<file path="src/rtl/fxp8s_pkg.sv">
// Shared FXP8S sign-magnitude format constants and sequencer state encoding.
// Used by both the iterative multiplier and the divider.
package fxp8s_pkg;

    localparam int          FXP8S_WIDTH   = 8;
    localparam int          FXP8S_SIGN    = 7;
    localparam int          FXP8S_MAG_W   = 7;
    localparam int          FXP8S_FRAC_W  = 3;
    localparam logic [6:0]  FXP8S_MAG_MAX = 7'h7F;

    typedef enum logic [1:0] {
        IDLE = 2'd0,
        BUSY = 2'd1,
        DONE = 2'd2
    } fxp8s_state_e;

endpackage

</file>
<file path="src/rtl/fxp8s_mul_seq_if.sv">
// Operand and result valid/ready handshakes of the FXP8S sequential multiplier.
// The producer/consumer side uses master; the multiplier uses slave.
interface fxp8s_mul_seq_if;
    import fxp8s_pkg::*;

    logic                   in_valid;
    logic                   in_ready;
    logic [FXP8S_WIDTH-1:0] in_a;
    logic [FXP8S_WIDTH-1:0] in_b;
    logic                   out_valid;
    logic                   out_ready;
    logic [FXP8S_WIDTH-1:0] out_p;
    logic                   out_ovf;
    logic                   busy;

    modport master (
        output in_valid, in_a, in_b, out_ready,
        input  in_ready, out_valid, out_p, out_ovf, busy
    );

    modport slave (
        input  in_valid, in_a, in_b, out_ready,
        output in_ready, out_valid, out_p, out_ovf, busy
    );

endinterface

</file>
<file path="src/rtl/fxp8s_mag_sat.sv">
// Rescales a double-width raw magnitude product by the fractional shift,
// truncating toward zero, and clamps or wraps it to MAG_W bits.
module fxp8s_mag_sat
    import fxp8s_pkg::*;
#(
    parameter int MAG_W    = FXP8S_MAG_W,
    parameter int FRAC_W   = FXP8S_FRAC_W,
    parameter int SATURATE = 1
) (
    input  logic [2*MAG_W-1:0] raw,
    output logic [MAG_W-1:0]   mag,
    output logic               ovf
);

    logic [2*MAG_W-1:0] scaled;

    assign scaled = raw >> FRAC_W;
    assign ovf    = |scaled[2*MAG_W-1:MAG_W];
    assign mag    = (ovf && (SATURATE != 0)) ? '1 : scaled[MAG_W-1:0];

endmodule

</file>
<file path="src/rtl/fxp8s_mul_seq.sv">
// Iterative shift-add FXP8S multiplier: one multiplier bit per cycle, fixed
// MAG_W-cycle latency, registered saturated result held until consumed.
module fxp8s_mul_seq
    import fxp8s_pkg::*;
#(
    parameter int MAG_W    = FXP8S_MAG_W,
    parameter int FRAC_W   = FXP8S_FRAC_W,
    parameter int SATURATE = 1
) (
    input  logic            clk,
    input  logic            rst,
    fxp8s_mul_seq_if.slave  bus
);

    localparam int ACC_W = 2 * MAG_W;
    localparam int CNT_W = $clog2(MAG_W);

    fxp8s_state_e       state_q, state_d;
    logic [MAG_W-1:0]   a_mag_q, b_mag_q;
    logic               sign_q;
    logic [ACC_W-1:0]   acc_q;
    logic [CNT_W-1:0]   cnt_q;
    logic [MAG_W:0]     p_q;
    logic               ovf_q;

    logic               in_ready_c, busy_c;
    logic               accept, iter_last;
    logic [ACC_W-1:0]   addend, acc_sum;
    logic [MAG_W-1:0]   sat_mag;
    logic               sat_ovf;

    assign accept    = bus.in_valid && in_ready_c;
    assign iter_last = (cnt_q == CNT_W'(MAG_W - 1));

    always_ff @(posedge clk or posedge rst) begin
        if (rst) state_q <= IDLE;
        else     state_q <= state_d;
    end

    always_comb begin
        // NOTE: every output gets a default before the case so no path leaves a latch.
        state_d    = state_q;
        in_ready_c = 1'b0;
        busy_c     = 1'b0;
        unique case (state_q)
            IDLE: begin
                in_ready_c = 1'b1;
                if (bus.in_valid) state_d = BUSY;
            end
            BUSY: begin
                busy_c = 1'b1;
                if (iter_last) state_d = DONE;
            end
            DONE: begin
                // Result handoff and the next accept may share one edge.
                in_ready_c = bus.out_ready;
                if (bus.out_ready) state_d = bus.in_valid ? BUSY : IDLE;
            end
            default: state_d = IDLE;
        endcase
    end

    assign addend  = b_mag_q[cnt_q] ? (ACC_W'(a_mag_q) << cnt_q) : '0;
    assign acc_sum = acc_q + addend;

    fxp8s_mag_sat #(
        .MAG_W    (MAG_W),
        .FRAC_W   (FRAC_W),
        .SATURATE (SATURATE)
    ) u_mag_sat (
        .raw (acc_sum),
        .mag (sat_mag),
        .ovf (sat_ovf)
    );

    // NOTE: sequential state uses non-blocking assignments so every register samples pre-edge values.
    always_ff @(posedge clk or posedge rst) begin
        if (rst) begin
            a_mag_q <= '0;
            b_mag_q <= '0;
            sign_q  <= 1'b0;
            acc_q   <= '0;
            cnt_q   <= '0;
            p_q     <= '0;
            ovf_q   <= 1'b0;
        end else if (accept) begin
            a_mag_q <= bus.in_a[MAG_W-1:0];
            b_mag_q <= bus.in_b[MAG_W-1:0];
            sign_q  <= bus.in_a[FXP8S_SIGN] ^ bus.in_b[FXP8S_SIGN];
            acc_q   <= '0;
            cnt_q   <= '0;
        end else if (state_q == BUSY) begin
            acc_q <= acc_sum;
            cnt_q <= cnt_q + 1'b1;
            if (iter_last) begin
                // A zero magnitude never carries a sign.
                p_q   <= {sign_q & (|sat_mag), sat_mag};
                ovf_q <= sat_ovf;
            end
        end
    end

    assign bus.in_ready  = in_ready_c;
    assign bus.busy      = busy_c;
    assign bus.out_valid = (state_q == DONE);
    assign bus.out_p     = p_q;
    assign bus.out_ovf   = ovf_q;

endmodule

</file>
<file path="src/flat_wrapper.sv">
// flat-port wrapper written by rule: the top's interface ports become plain ports
module fxp8s_mul_seq_flat import fxp8s_pkg::*;
#(
    parameter int MAG_W    = FXP8S_MAG_W,
    parameter int FRAC_W   = FXP8S_FRAC_W,
    parameter int SATURATE = 1
)
  (clk, rst, bus_in_valid, bus_in_a, bus_in_b, bus_out_ready, bus_in_ready, bus_out_valid, bus_out_p, bus_out_ovf, bus_busy);
  fxp8s_mul_seq_if bus_i ();
  input  logic clk;
  input  logic rst;
  input wire logic [$bits(bus_i.in_valid)-1:0] bus_in_valid;
  input wire logic [$bits(bus_i.in_a)-1:0] bus_in_a;
  input wire logic [$bits(bus_i.in_b)-1:0] bus_in_b;
  input wire logic [$bits(bus_i.out_ready)-1:0] bus_out_ready;
  output wire logic [$bits(bus_i.in_ready)-1:0] bus_in_ready;
  output wire logic [$bits(bus_i.out_valid)-1:0] bus_out_valid;
  output wire logic [$bits(bus_i.out_p)-1:0] bus_out_p;
  output wire logic [$bits(bus_i.out_ovf)-1:0] bus_out_ovf;
  output wire logic [$bits(bus_i.busy)-1:0] bus_busy;
  assign bus_i.in_valid = bus_in_valid;
  assign bus_i.in_a = bus_in_a;
  assign bus_i.in_b = bus_in_b;
  assign bus_i.out_ready = bus_out_ready;
  assign bus_in_ready = bus_i.in_ready;
  assign bus_out_valid = bus_i.out_valid;
  assign bus_out_p = bus_i.out_p;
  assign bus_out_ovf = bus_i.out_ovf;
  assign bus_busy = bus_i.busy;
  fxp8s_mul_seq #(.MAG_W(MAG_W), .FRAC_W(FRAC_W), .SATURATE(SATURATE)) u_core (.clk(clk), .rst(rst), .bus(bus_i));
endmodule
</file>
<file path="config.mk">
export PLATFORM = ihp-sg13g2
export DESIGN_NAME = fxp8s_mul_seq_flat
export DESIGN_NICKNAME = d
export VERILOG_FILES = /design/src/rtl/fxp8s_pkg.sv /design/src/rtl/fxp8s_mul_seq_if.sv /design/src/rtl/fxp8s_mag_sat.sv /design/src/rtl/fxp8s_mul_seq.sv /design/src/flat_wrapper.sv
export SDC_FILE = /design/constraint.sdc
export NUM_CORES = 1
export LEC_CHECK = 0
export BUFFER_PORTS_ARGS = -buffer_cell sg13g2_buf_4
export CAP_MARGIN = 15
export CORE_ASPECT_RATIO = 1.5
export CORE_MARGIN = 20
export CORE_UTILIZATION = 45
export CTS_CLUSTER_SIZE = 7
export DETAILED_ROUTE_END_ITERATION = 10
export GPL_ROUTABILITY_DRIVEN = 0
export GPL_TIMING_DRIVEN = 0
export PLACE_DENSITY_LB_ADDON = 0.3
export SETUP_SLACK_MARGIN = 0.02
export SYNTH_ARGS = -nofsm -noshare
export SYNTH_HDL_FRONTEND = slang
export SYNTH_SLANG_ARGS = --single-unit
</file>
<file path="constraint.sdc">
create_clock -name clk -period 3.3 [get_ports clk]
set_clock_uncertainty 0.2 [all_clocks]
set_input_delay 0.33 -clock clk [delete_from_list [all_inputs] [get_ports clk]]
set_output_delay 0.33 -clock clk [all_outputs]
set_load 0.03 [all_outputs]
</file>
==> results of run 1 <==
==> placed cells by master (no fill, tap or decap), types with 8 or more instances in the layout <==
cell       n
a21o_1    10
a21oi_1   26
a22oi_1    8
and2_1    15
buf_1     39
buf_4     42
dfrbpq_1  43
inv_1     35
mux2_1    26
nand2_1   16
nand3_1   28
nor2_1    23
nor2b_1   10
nor3_1    12
o21ai_1   26
xnor2_1   20
==> worst max-delay path: cells and delay by family (launching register included) <==
family / cells / cell delay (ns)
and+or+nand+nor: 6 / 0.65
AOI/OAI and AO/OA: 6 / 0.64
buffers and inverters: 7 / 0.97
muxes: 1 / 0.26
DFF: 1 / 0.19
==> cell families after synthesis <==
family,Yosys count,synth area share
compound gates,77,0.143
xor+xnor,22,0.0584
flops,43,0.385
buf+inv,48,0.0591
mux,31,0.115
simple gates,139,0.239
==> metrics by stage <==
stage / utilization / area (um^2) / worst slack (ns) / power (mW) / instances
4_1_cts: 0.543 / 6260 / 0.0847 / 2.91 / 431
6_report: 0.547 / 6310 / 0.246 / 2.92 / 435
3_3_place_gp: 0.513 / 5910 / 0.551 / 2.59 / 391
2_1_floorplan: - / 5460 / 0.821 / 2.27 / 360
5_1_grt: 0.547 / 6310 / 0.0248 / 3.13 / 435
3_5_place_dp: 0.529 / 6100 / 0.0459 / 2.67 / 417
==> cell type report <==
cell class	instances	area, um^2
flip-flops and latches	43	2110
plain buffers	18	160
clock buffers	9	131
inverters	30	163
repair buffers	61	680
clock inverters	5	27.2
fillers	673	5230
multi-input cells	269	3040
==> registers in the layout, summed over array words and instances (netlist names) <==
name                flops
u_core.cnt_q            3
u_core.a_mag_q          7
u_core.bus.out_p        8
u_core.state_q          2
u_core.sign_q           1
u_core.b_mag_q          7
u_core.acc_q           14
u_core.bus.out_ovf      1
==> what timing repair did <==
action	CTS	global route
gates resized for setup	1	6
setup endpoints to repair	8	10
pin swaps	0	5
setup buffers	0	4
==> report_power, final <==
part	total, mW	switching (mW)	internal, mW
logic	1.54	0.835	0.708
registers	1.15	0.121	1.03
clock network	0.229	0.123	0.105
==> worst paths after layout <==
check	start	to	slack, ns	cells after the start
hold / removal	bus_in_b[4]	u_core.b_mag_q[4]$_DFFE_PP0P_	0.08	2
setup reg to reg	u_core.cnt_q[0]$_DFFE_PP0P_	u_core.bus.out_p[7]$_DFFE_PP0P_	0.25	20
setup / recovery	u_core.cnt_q[0]$_DFFE_PP0P_	u_core.bus.out_p[7]$_DFFE_PP0P_	0.25	20
hold reg to reg	u_core.sign_q$_DFFE_PP0P_	u_core.sign_q$_DFFE_PP0P_	0.09	2
min in group asynchronous	rst	u_core.acc_q[4]$_DFFE_PP0P_	0.40	3
max in group asynchronous	rst	u_core.b_mag_q[1]$_DFFE_PP0P_	2.21	4
==> metal layers <==
metal | share of wire | vias up
Metal5 | 0 | -
Metal2 | 0.53 | 1245
Metal3 | 0.41 | 91
Metal4 | 0.061 | 0
Metal1 | - | 1454
==> summary.md, run 1 <==
| Metric | Value |
|---|---|
| Yosys cell types | `34` |
| Initial antenna violation count | `0` |
| Pins over their fanout limit | `0` |
| Ys Warns | `1` |
| Avg WL per Cell | `roughly 25 um` |
| Final wirelength | `10800 um` |
| Req. time, crit path | `about 3.2 ns` |
| Top Ports | `32` |
| Via count | `2790` |
| Slowest-stage cell, CP | `mux4_1` |
| CP Class | `reg -> reg` |
| Antenna diodes | `0` |
| CP endpoint kind | `flop` |
| DP HPWL | `between 8000 and 9000 um` |
| Slew headroom | `0.887` |
| Metal4 track demand over resource | `0.00229` |
| Synthesized cell area | `0.00546 mm^2` |
| Worst min path class | `in -> reg` |
| DR iter-0 viols | `~140` |
| Endpoints failing hold | `0` |
| Slew Viols, Final | `0` |
| Count leader, synth | `dfrbpq_1` |
| Nets | `around 450` |
| Clock transition at path regs | `0.05 ns` |
| Peak supply drop | `0.00489 V` |
| Residual DRC | `0` |
| GRT Total Usage | `0.0683` |
| Num CTS Buffers | `9` |
| Layout area overhead | `15.5%` |
| Synth top cells by count | `dfrbpq_1 (43), inv_1 (30), nand3_1 (28), a21oi_1 (27)` |
| Ys flop type | `dfrbpq_1` |
| Clock Latency Late Sink | `~0.23 ns` |
| # setup viols final | `0` |
| Crit-path cells | `buf_2 > buf_1 > buf_1 > buf_2 > mux4_1 > and2_1 > a221oi_1 > nand3b_1 > a21oi_2 > or3_1 > a21o_1 > buf_4 > buf_2 > a22oi_1 > nand3b_1 > and3_1 > a221oi_1 > buf_2 > nor2_2 > a21oi_1` |
| Die Height | `175 um` |
| CP Max Fanout | `8` |
| Layer with the highest usage | `Metal2` |
| WL Metal2 | `about 5700 um` |
| Syn Inst Count | `360` |
| Status | `completed` |
| WP data arrival | `2.96 ns` |
| First-pass GRT wire length | `17600 um` |
| GRT Metal3 Usage | `0.0997` |
| Fmax | `327 MHz` |
| Final Cycle Share | `0.926` |
| CTS root buffer | `buf_4` |
| Syn Area/Cell | `~15 um^2` |
| Metal2 Use GR | `0.183` |
| Largest net degree at the start of global routing | `9` |
| Vias in the first global route | `2748` |
| Number of max-cap violations | `0` |
| Min Clock Period, post-route | `3.05 ns` |
| Initial core utilization | `0.474` |
| Drt pass-1 iters | `4` |
| Worst Max-Slew Pin Slew | `around 0.28 ns` |
| Top post-synthesis cells by area | `dfrbpq_1 (39%), mux2_1 (8.6%), xnor2_1 (5.3%)` |
| CTS H-Tree Depth | `3` |
| Routed wl Metal3 | `4400 um` |
| RSZ-0062 raised after global routing | `no` |
| CORE AREA | `0.0115 mm^2` |
| Sequential area share after synthesis | `0.385` |
| Fin Setup TNS | `0 ns` |
| Sink Count | `43` |
| Largest area contributor in the netlist | `dfrbpq_1` |
| Die Wd | `130 um` |
| Hold_buf cts | `0` |
| Port bufs | `31` |
| Crit path launch type | `flop` |
| DR vias/cell | `6.41` |
| DRT antenna net count | `0` |
| Routed wl Metal4 | `660 um` |
| Grt total ovfl | `0` |
| Proportion of layout cells with a drive suffix above 1 | `0.129` |
| LEAKAGE | `356 nW` |
| CTS tree | `done` |
| Syn Nets | `380` |
| Tapcell count | `0` |
| # rows | `34` |
| Power Density | `approximately 460 mW/mm^2` |
| Slowest stage delay, CP | `0.26 ns` |
| Clk buf depth | `2` |
| Cell mode on critical path | `buf_2` |
| Hold WS | `0.0848 ns` |
| Die ar. | `around 0.023 mm^2` |
| Synth top area share | `0.385` |
| FF+latch count, synth | `43` |
(Power assumes the default switching activity.)
==> run 2: changes to the inputs <==
CORE_MARGIN = default   (was 20)
==> run 2 against run 1 <==
Sequential power about the same; sequential cell count stayed put; first-iteration DRC count increased by 35%; die area decreased by 6.6%; utilization is 1.5 points lower; critical path type unchanged; critical endpoint unchanged.
==> summary.md, run 2 (synthesis results as in run 1) <==
| Metric | Value |
|---|---|
| Residual DRC | `0` |
| Slew Viols, Final | `0` |
| Hold WS | `0.0803 ns` |
| WL Metal2 | `6220 um` |
| Initial antenna violation count | `0` |
| CTS tree | `done` |
| Req. time, crit path | `3.21 ns` |
| Max FFs per register | `14` |
| Antenna diodes | `0` |
| RR Endpoint | `u_core.bus.out_p[7]$_DFFE_PP0P_` |
| # rows | `35` |
| CTS H-Tree Depth | `3` |
| Final wirelength | `between 10000 and 15000 um` |
| Drt pass-1 iters | `4` |
| CP Max Fanout | `8` |
| DR vias/cell | `6.47` |
| Via count | `2796` |
| First-pass GRT wire length | `17500 um` |
| Reg2Reg Depth | `19` |
| Status | `completed` |
| Hold depth | `2` |
| R2R Setup Slk | `just over 0.2 ns` |
| WHS Endpoint | `u_core.b_mag_q[3]$_DFFE_PP0P_` |
| CP endpoint kind | `flop` |
| RSZ-0062 raised after global routing | `no` |
| Avg WL per Cell | `25.2 um` |
| WP data arrival | `approximately 3.0 ns` |
| Power Density | `between 400 and 500 mW/mm^2` |
| Slew headroom | `0.884` |
| DP HPWL | `8690 um` |
| Tapcell count | `0` |
| Fin Setup TNS | `0 ns` |
| Routed wl Metal4 | `242 um` |
| Sink Count | `43` |
| Grt total ovfl | `0` |
| DRT antenna net count | `0` |
| Clock transition at path regs | `0.05 ns` |
| # setup viols final | `0` |
| DR iter-0 viols | `about 180` |
| Min Clock Period, post-route | `3.10 ns` |
| CP Class | `reg -> reg` |
| Clk buf depth | `2` |
| Inst Count DP | `417` |
| Worst slack, placed | `0.0652 ns` |
| Endpoints failing hold | `0` |
| LEAKAGE | `between 300 and 400 nW` |
| Routed wl Metal3 | `4400 um` |
| Number of max-cap violations | `0` |
| Worst min path class | `in -> reg` |
| Top Ports | `32` |
| Peak supply drop | `0.00893 V` |
| GRT Total Usage | `0.0743` |
| Most common cell after layout, fill and taps aside | `dfrbpq_1` |
| Die ar. | `roughly 0.021 mm^2` |
| Largest Register | `u_core.acc_q` |
| Initial core utilization | `0.463` |
| Crit path launch type | `flop` |
| Worst r2r src | `u_core.cnt_q[1]$_DFFE_PP0P_` |
| Largest net degree at the start of global routing | `9` |
| Worst setup margin | `around 0.20 ns` |
| Pins over their fanout limit | `0` |
| Die Height | `roughly 170 um` |
| Die Wd | `125 um` |
| Final Cycle Share | `0.938` |
| Num CTS Buffers | `9` |
| Commonest non-fill, non-tap cells in the layout | `dfrbpq_1 (43), buf_4 (41), inv_1 (35), buf_1 (35), nand3_1 (28)` |
| Fmax | `323 MHz` |
| Layout area overhead | `14.9%` |
| Port bufs | `31` |
| CTS root buffer | `buf_4` |
| Worst Max-Slew Pin Slew | `0.291 ns` |
| Hold_sp | `bus_in_b[3]` |
| Hold_buf cts | `0` |
| Proportion of layout cells with a drive suffix above 1 | `0.130` |
| Nets | `449` |
| Vias in the first global route | `2773` |
| CORE AREA | `about 0.012 mm^2` |
| Post-Layout Cell Count | `432` |
| Clock Latency Late Sink | `between 0.2 and 0.25 ns` |
run 2: cell types whose count changed in the layout (fill, tap and decap cells not counted), sizes merged:
cell and delta:
buf -3
run 2: area by class of cell:
cell class                 count  area [um^2]
multi-input combinational    269         3040
timing repair buffer          58          655
clock buffer                   9          131
sequential                    43         2110
inverter                      30          163
buffer                        18          160
clock inverter                 5         27.2
fill                         724         5530
run 2: power breakdown:
part	internal (mW)	switching, mW	total (mW)
clock network	0.105	0.129	0.234
registers	1.03	0.124	1.15
logic	0.698	0.837	1.54
total	1.83	1.09	2.92
run 2: what timing repair did:
item	CTS	global route
resized for setup	0	6
setup buffers	0	1
endpoints found under the setup margin	0	12
run 2: per-layer routing:
metal,vias up,part of all wire,global-route usage
Metal2,1290,0.57,0.209
Metal3,60,0.40,0.103
Metal4,4,0.022,0
Metal1,1442,-,-
Metal5,-,0.0010,0
run 2: worst max-delay path by stage:
stage	cells after the start	slack (ns)	startpoint	end
floorplan	16	0.82	u_core.cnt_q[1]$_DFFE_PP0P_	u_core.bus.out_p[7]$_DFFE_PP0P_
global placement	17	0.55	u_core.cnt_q[1]$_DFFE_PP0P_	u_core.bus.out_p[7]$_DFFE_PP0P_
detailed placement	21	0.07	u_core.cnt_q[1]$_DFFE_PP0P_	u_core.bus.out_p[7]$_DFFE_PP0P_
CTS	21	0.02	u_core.cnt_q[1]$_DFFE_PP0P_	u_core.bus.out_p[7]$_DFFE_PP0P_
global route	21	0.02	u_core.cnt_q[1]$_DFFE_PP0P_	u_core.bus.out_p[2]$_DFFE_PP0P_
finish	19	0.20	u_core.cnt_q[1]$_DFFE_PP0P_	u_core.bus.out_p[7]$_DFFE_PP0P_
run 2: through the flow:
| stage | total power, mW | utilization | instance area [um^2] |
|---|---|---|---|
| after global placement | 2.59 | 0.501 | 5910 |
| final | 2.92 | 0.532 | 6280 |
| after CTS | 2.91 | 0.530 | 6260 |
| after detailed placement | 2.67 | 0.517 | 6100 |
| after global routing | 3.13 | 0.532 | 6280 |
| after floorplan | 2.27 | - | 5460 |
run 2: worst max-delay path: stages, from the launching register on:
cell and delay [ns]:
dfrbpq_1 0.22, buf_8 0.09, buf_2 0.13, mux2_2 0.22, mux4_1 0.25, and4_2 0.15
a221oi_1 0.16, nand3b_1 0.12, a21oi_1 0.12, or3_1 0.12, a21o_1 0.13, buf_4 0.11
buf_2 0.12, a22oi_1 0.09, nand3b_1 0.17, and3_1 0.13, a221oi_1 0.16, buf_2 0.16
nor2_2 0.05, a21oi_1 0.08
==> run 3: changes to the inputs <==
clock period = 3 ns   (was 3.3 ns; I/O delays follow)
==> run 3 against run 2 <==
Fmax is 8.2% higher; combinational power is 19% higher; hold slack worse by 0.032 ns; worst setup slack worse by 0.066 ns; non-clock buffer count is 17 higher; sequential power is 10% higher.
==> summary.md, run 3 (synthesis results as in run 1) <==
| Metric | Value |
|---|---|
| Status | `completed` |
| Largest Register | `u_core.acc_q` |
| Max FFs per register | `14` |
| CP Class | `reg -> reg` |
| Hold WS | `0.0484 ns` |
| DP HPWL | `approximately 8700 um` |
| Reg2Reg Depth | `19` |
| Residual DRC | `0` |
| Most common cell after layout, fill and taps aside | `buf_1` |
| RR Endpoint | `u_core.bus.out_p[7]$_DFFE_PP0P_` |
| Proportion of layout cells with a drive suffix above 1 | `0.160` |
| Slowest stage delay, CP | `0.20 ns` |
| # rows | `35` |
| Worst Max-Slew Pin Slew | `0.294 ns` |
| Sink Count | `43` |
| CTS H-Tree Depth | `3` |
| WHS Endpoint | `u_core.b_mag_q[3]$_DFFE_PP0P_` |
| Final Cycle Share | `0.954` |
| CP top delay family | `compound AO/OA/AOI/OAI gates` |
| Cell mode on critical path | `a21o_1` |
| LEAKAGE | `360 nW` |
| R2R Setup Slk | `0.14 ns` |
| Endpoints failing hold | `0` |
| Drt pass-1 iters | `4` |
| Slew headroom | `0.883` |
| Initial antenna violation count | `0` |
| CTS root buffer | `buf_4` |
| First-pass GRT wire length | `17600 um` |
| Total design power | `3.36 mW` |
| DR vias/cell | `6.38` |
| Cell depth of the worst setup path | `19` |
| Commonest non-fill, non-tap cells in the layout | `buf_1 (48), buf_4 (42), dfrbpq_1 (42), inv_1 (32), nand3_1 (28)` |
| Fmax | `~350 MHz` |
| GRT Total Usage | `0.0745` |
| Worst slack, placed | `-0.235 ns` |
| Layout area overhead | `20.5%` |
| Peak supply drop | `0.00831 V` |
| Die Height | `170 um` |
| Hold_sp | `bus_in_b[3]` |
| Nets | `about 470` |
| Hold_buf cts | `0` |
| Final wirelength | `11300 um` |
| Worst min path class | `in -> reg` |
| Die ar. | `0.0212 mm^2` |
| Slowest-stage cell, CP | `dfrbpq_2` |
| Slew Viols, Final | `0` |
| Largest net degree at the start of global routing | `9` |
| FF+latch area | `0.00211 mm^2` |
| WP data arrival | `2.78 ns` |
| Grt total ovfl | `0` |
| Worst r2r src | `u_core.cnt_q[1]$_DFFE_PP0P_` |
| Antenna diodes | `0` |
| CP Max Fanout | `8` |
| Hold depth | `2` |
| Post-layout util | `0.557` |
| RSZ-0062 raised after global routing | `yes` |
| Worst setup margin | `between 0.1 and 0.15 ns` |
| Top Ports | `32` |
| Fill cell count | `703` |
| Pins over their fanout limit | `0` |
| Req. time, crit path | `2.91 ns` |
| DR iter-0 viols | `217` |
| Clock Latency Late Sink | `0.24 ns` |
| Initial core utilization | `0.463` |
| Via count | `2865` |
| CORE AREA | `0.0118 mm^2` |
| Die Wd | `125 um` |
| Bufs and invs on worst path | `5` |
| Vias in the first global route | `2802` |
| CP endpoint kind | `flop` |
| Num CTS Buffers | `9` |
| Clk buf depth | `2` |
| Multi-input logic area | `0.00308 mm^2` |
| CTS tree | `done` |
| Avg WL per Cell | `25.1 um` |
| Power Density | `510 mW/mm^2` |
| DRT antenna net count | `0` |
| Number of max-cap violations | `0` |
| Min Clock Period, post-route | `2.86 ns` |
| Clock transition at path regs | `0.05 ns` |
| Crit path launch type | `flop` |
| # setup viols final | `0` |
| Crit-path cells | `buf_8 > buf_16 > mux2_2 > mux4_1 > buf_2 > and2_1 > nor2b_1 > a21o_1 > a21oi_2 > or3_1 > a21o_1 > buf_1 > a21o_1 > a221oi_1 > nor3_2 > a221oi_1 > buf_2 > nor2_2 > a21oi_2` |
| Port bufs | `31` |
| Tapcell count | `0` |
-- run 3: metrics by stage --
step	TNS (ns)	instance area, um^2	cells
floorplan	0	5460	360
global placement	0	5910	391
detailed placement	-2.05	6100	417
CTS	0	6320	435
global route	-0.289	6580	449
finish	0	6580	449
-- run 3: layout make-up --
| type | count | area share |
|---|---|---|
| buffer | 18 | 0.0281 |
| clock buffer | 9 | 0.0198 |
| clock inverter | 5 | 0.00413 |
| inverter | 30 | 0.0256 |
| multi-input combinational | 269 | 0.468 |
| sequential | 43 | 0.320 |
| timing repair buffer | 75 | 0.134 |
-- run 3: worst max-delay path by stage --
stage | from | to | slack (ns)
6_report | u_core.cnt_q[1]$_DFFE_PP0P_ | u_core.bus.out_p[7]$_DFFE_PP0P_ | 0.14
5_1_grt | u_core.cnt_q[1]$_DFFE_PP0P_ | u_core.acc_q[13]$_DFFE_PP0P_ | -0.05
3_5_place_dp | u_core.cnt_q[1]$_DFFE_PP0P_ | u_core.bus.out_p[7]$_DFFE_PP0P_ | -0.23
4_1_cts | u_core.cnt_q[1]$_DFFE_PP0P_ | u_core.bus.out_p[7]$_DFFE_PP0P_ | 0.03
3_3_place_gp | u_core.cnt_q[1]$_DFFE_PP0P_ | u_core.bus.out_p[7]$_DFFE_PP0P_ | 0.25
2_1_floorplan | u_core.cnt_q[1]$_DFFE_PP0P_ | u_core.bus.out_p[7]$_DFFE_PP0P_ | 0.52
-- run 3: where the power goes --
part | switching (mW) | internal (mW)
clock network | 0.144 | 0.115
registers | 0.136 | 1.13
logic | 0.963 | 0.865
-- run 3: per-layer routing --
| layer | track usage | wire length (um) | share of wire |
|---|---|---|---|
| Metal2 | 0.210 | 6370 | 0.57 |
| Metal5 | 0 | 0 | 0 |
| Metal4 | 0 | 450 | 0.040 |
| Metal3 | 0.103 | 4450 | 0.39 |
-- run 3: repair_timing --
item                                    CTS  global route
gates resized for setup                  10            23
setup buffers                             4            14
pin swaps                                 4            16
endpoints found under the setup margin   11            10
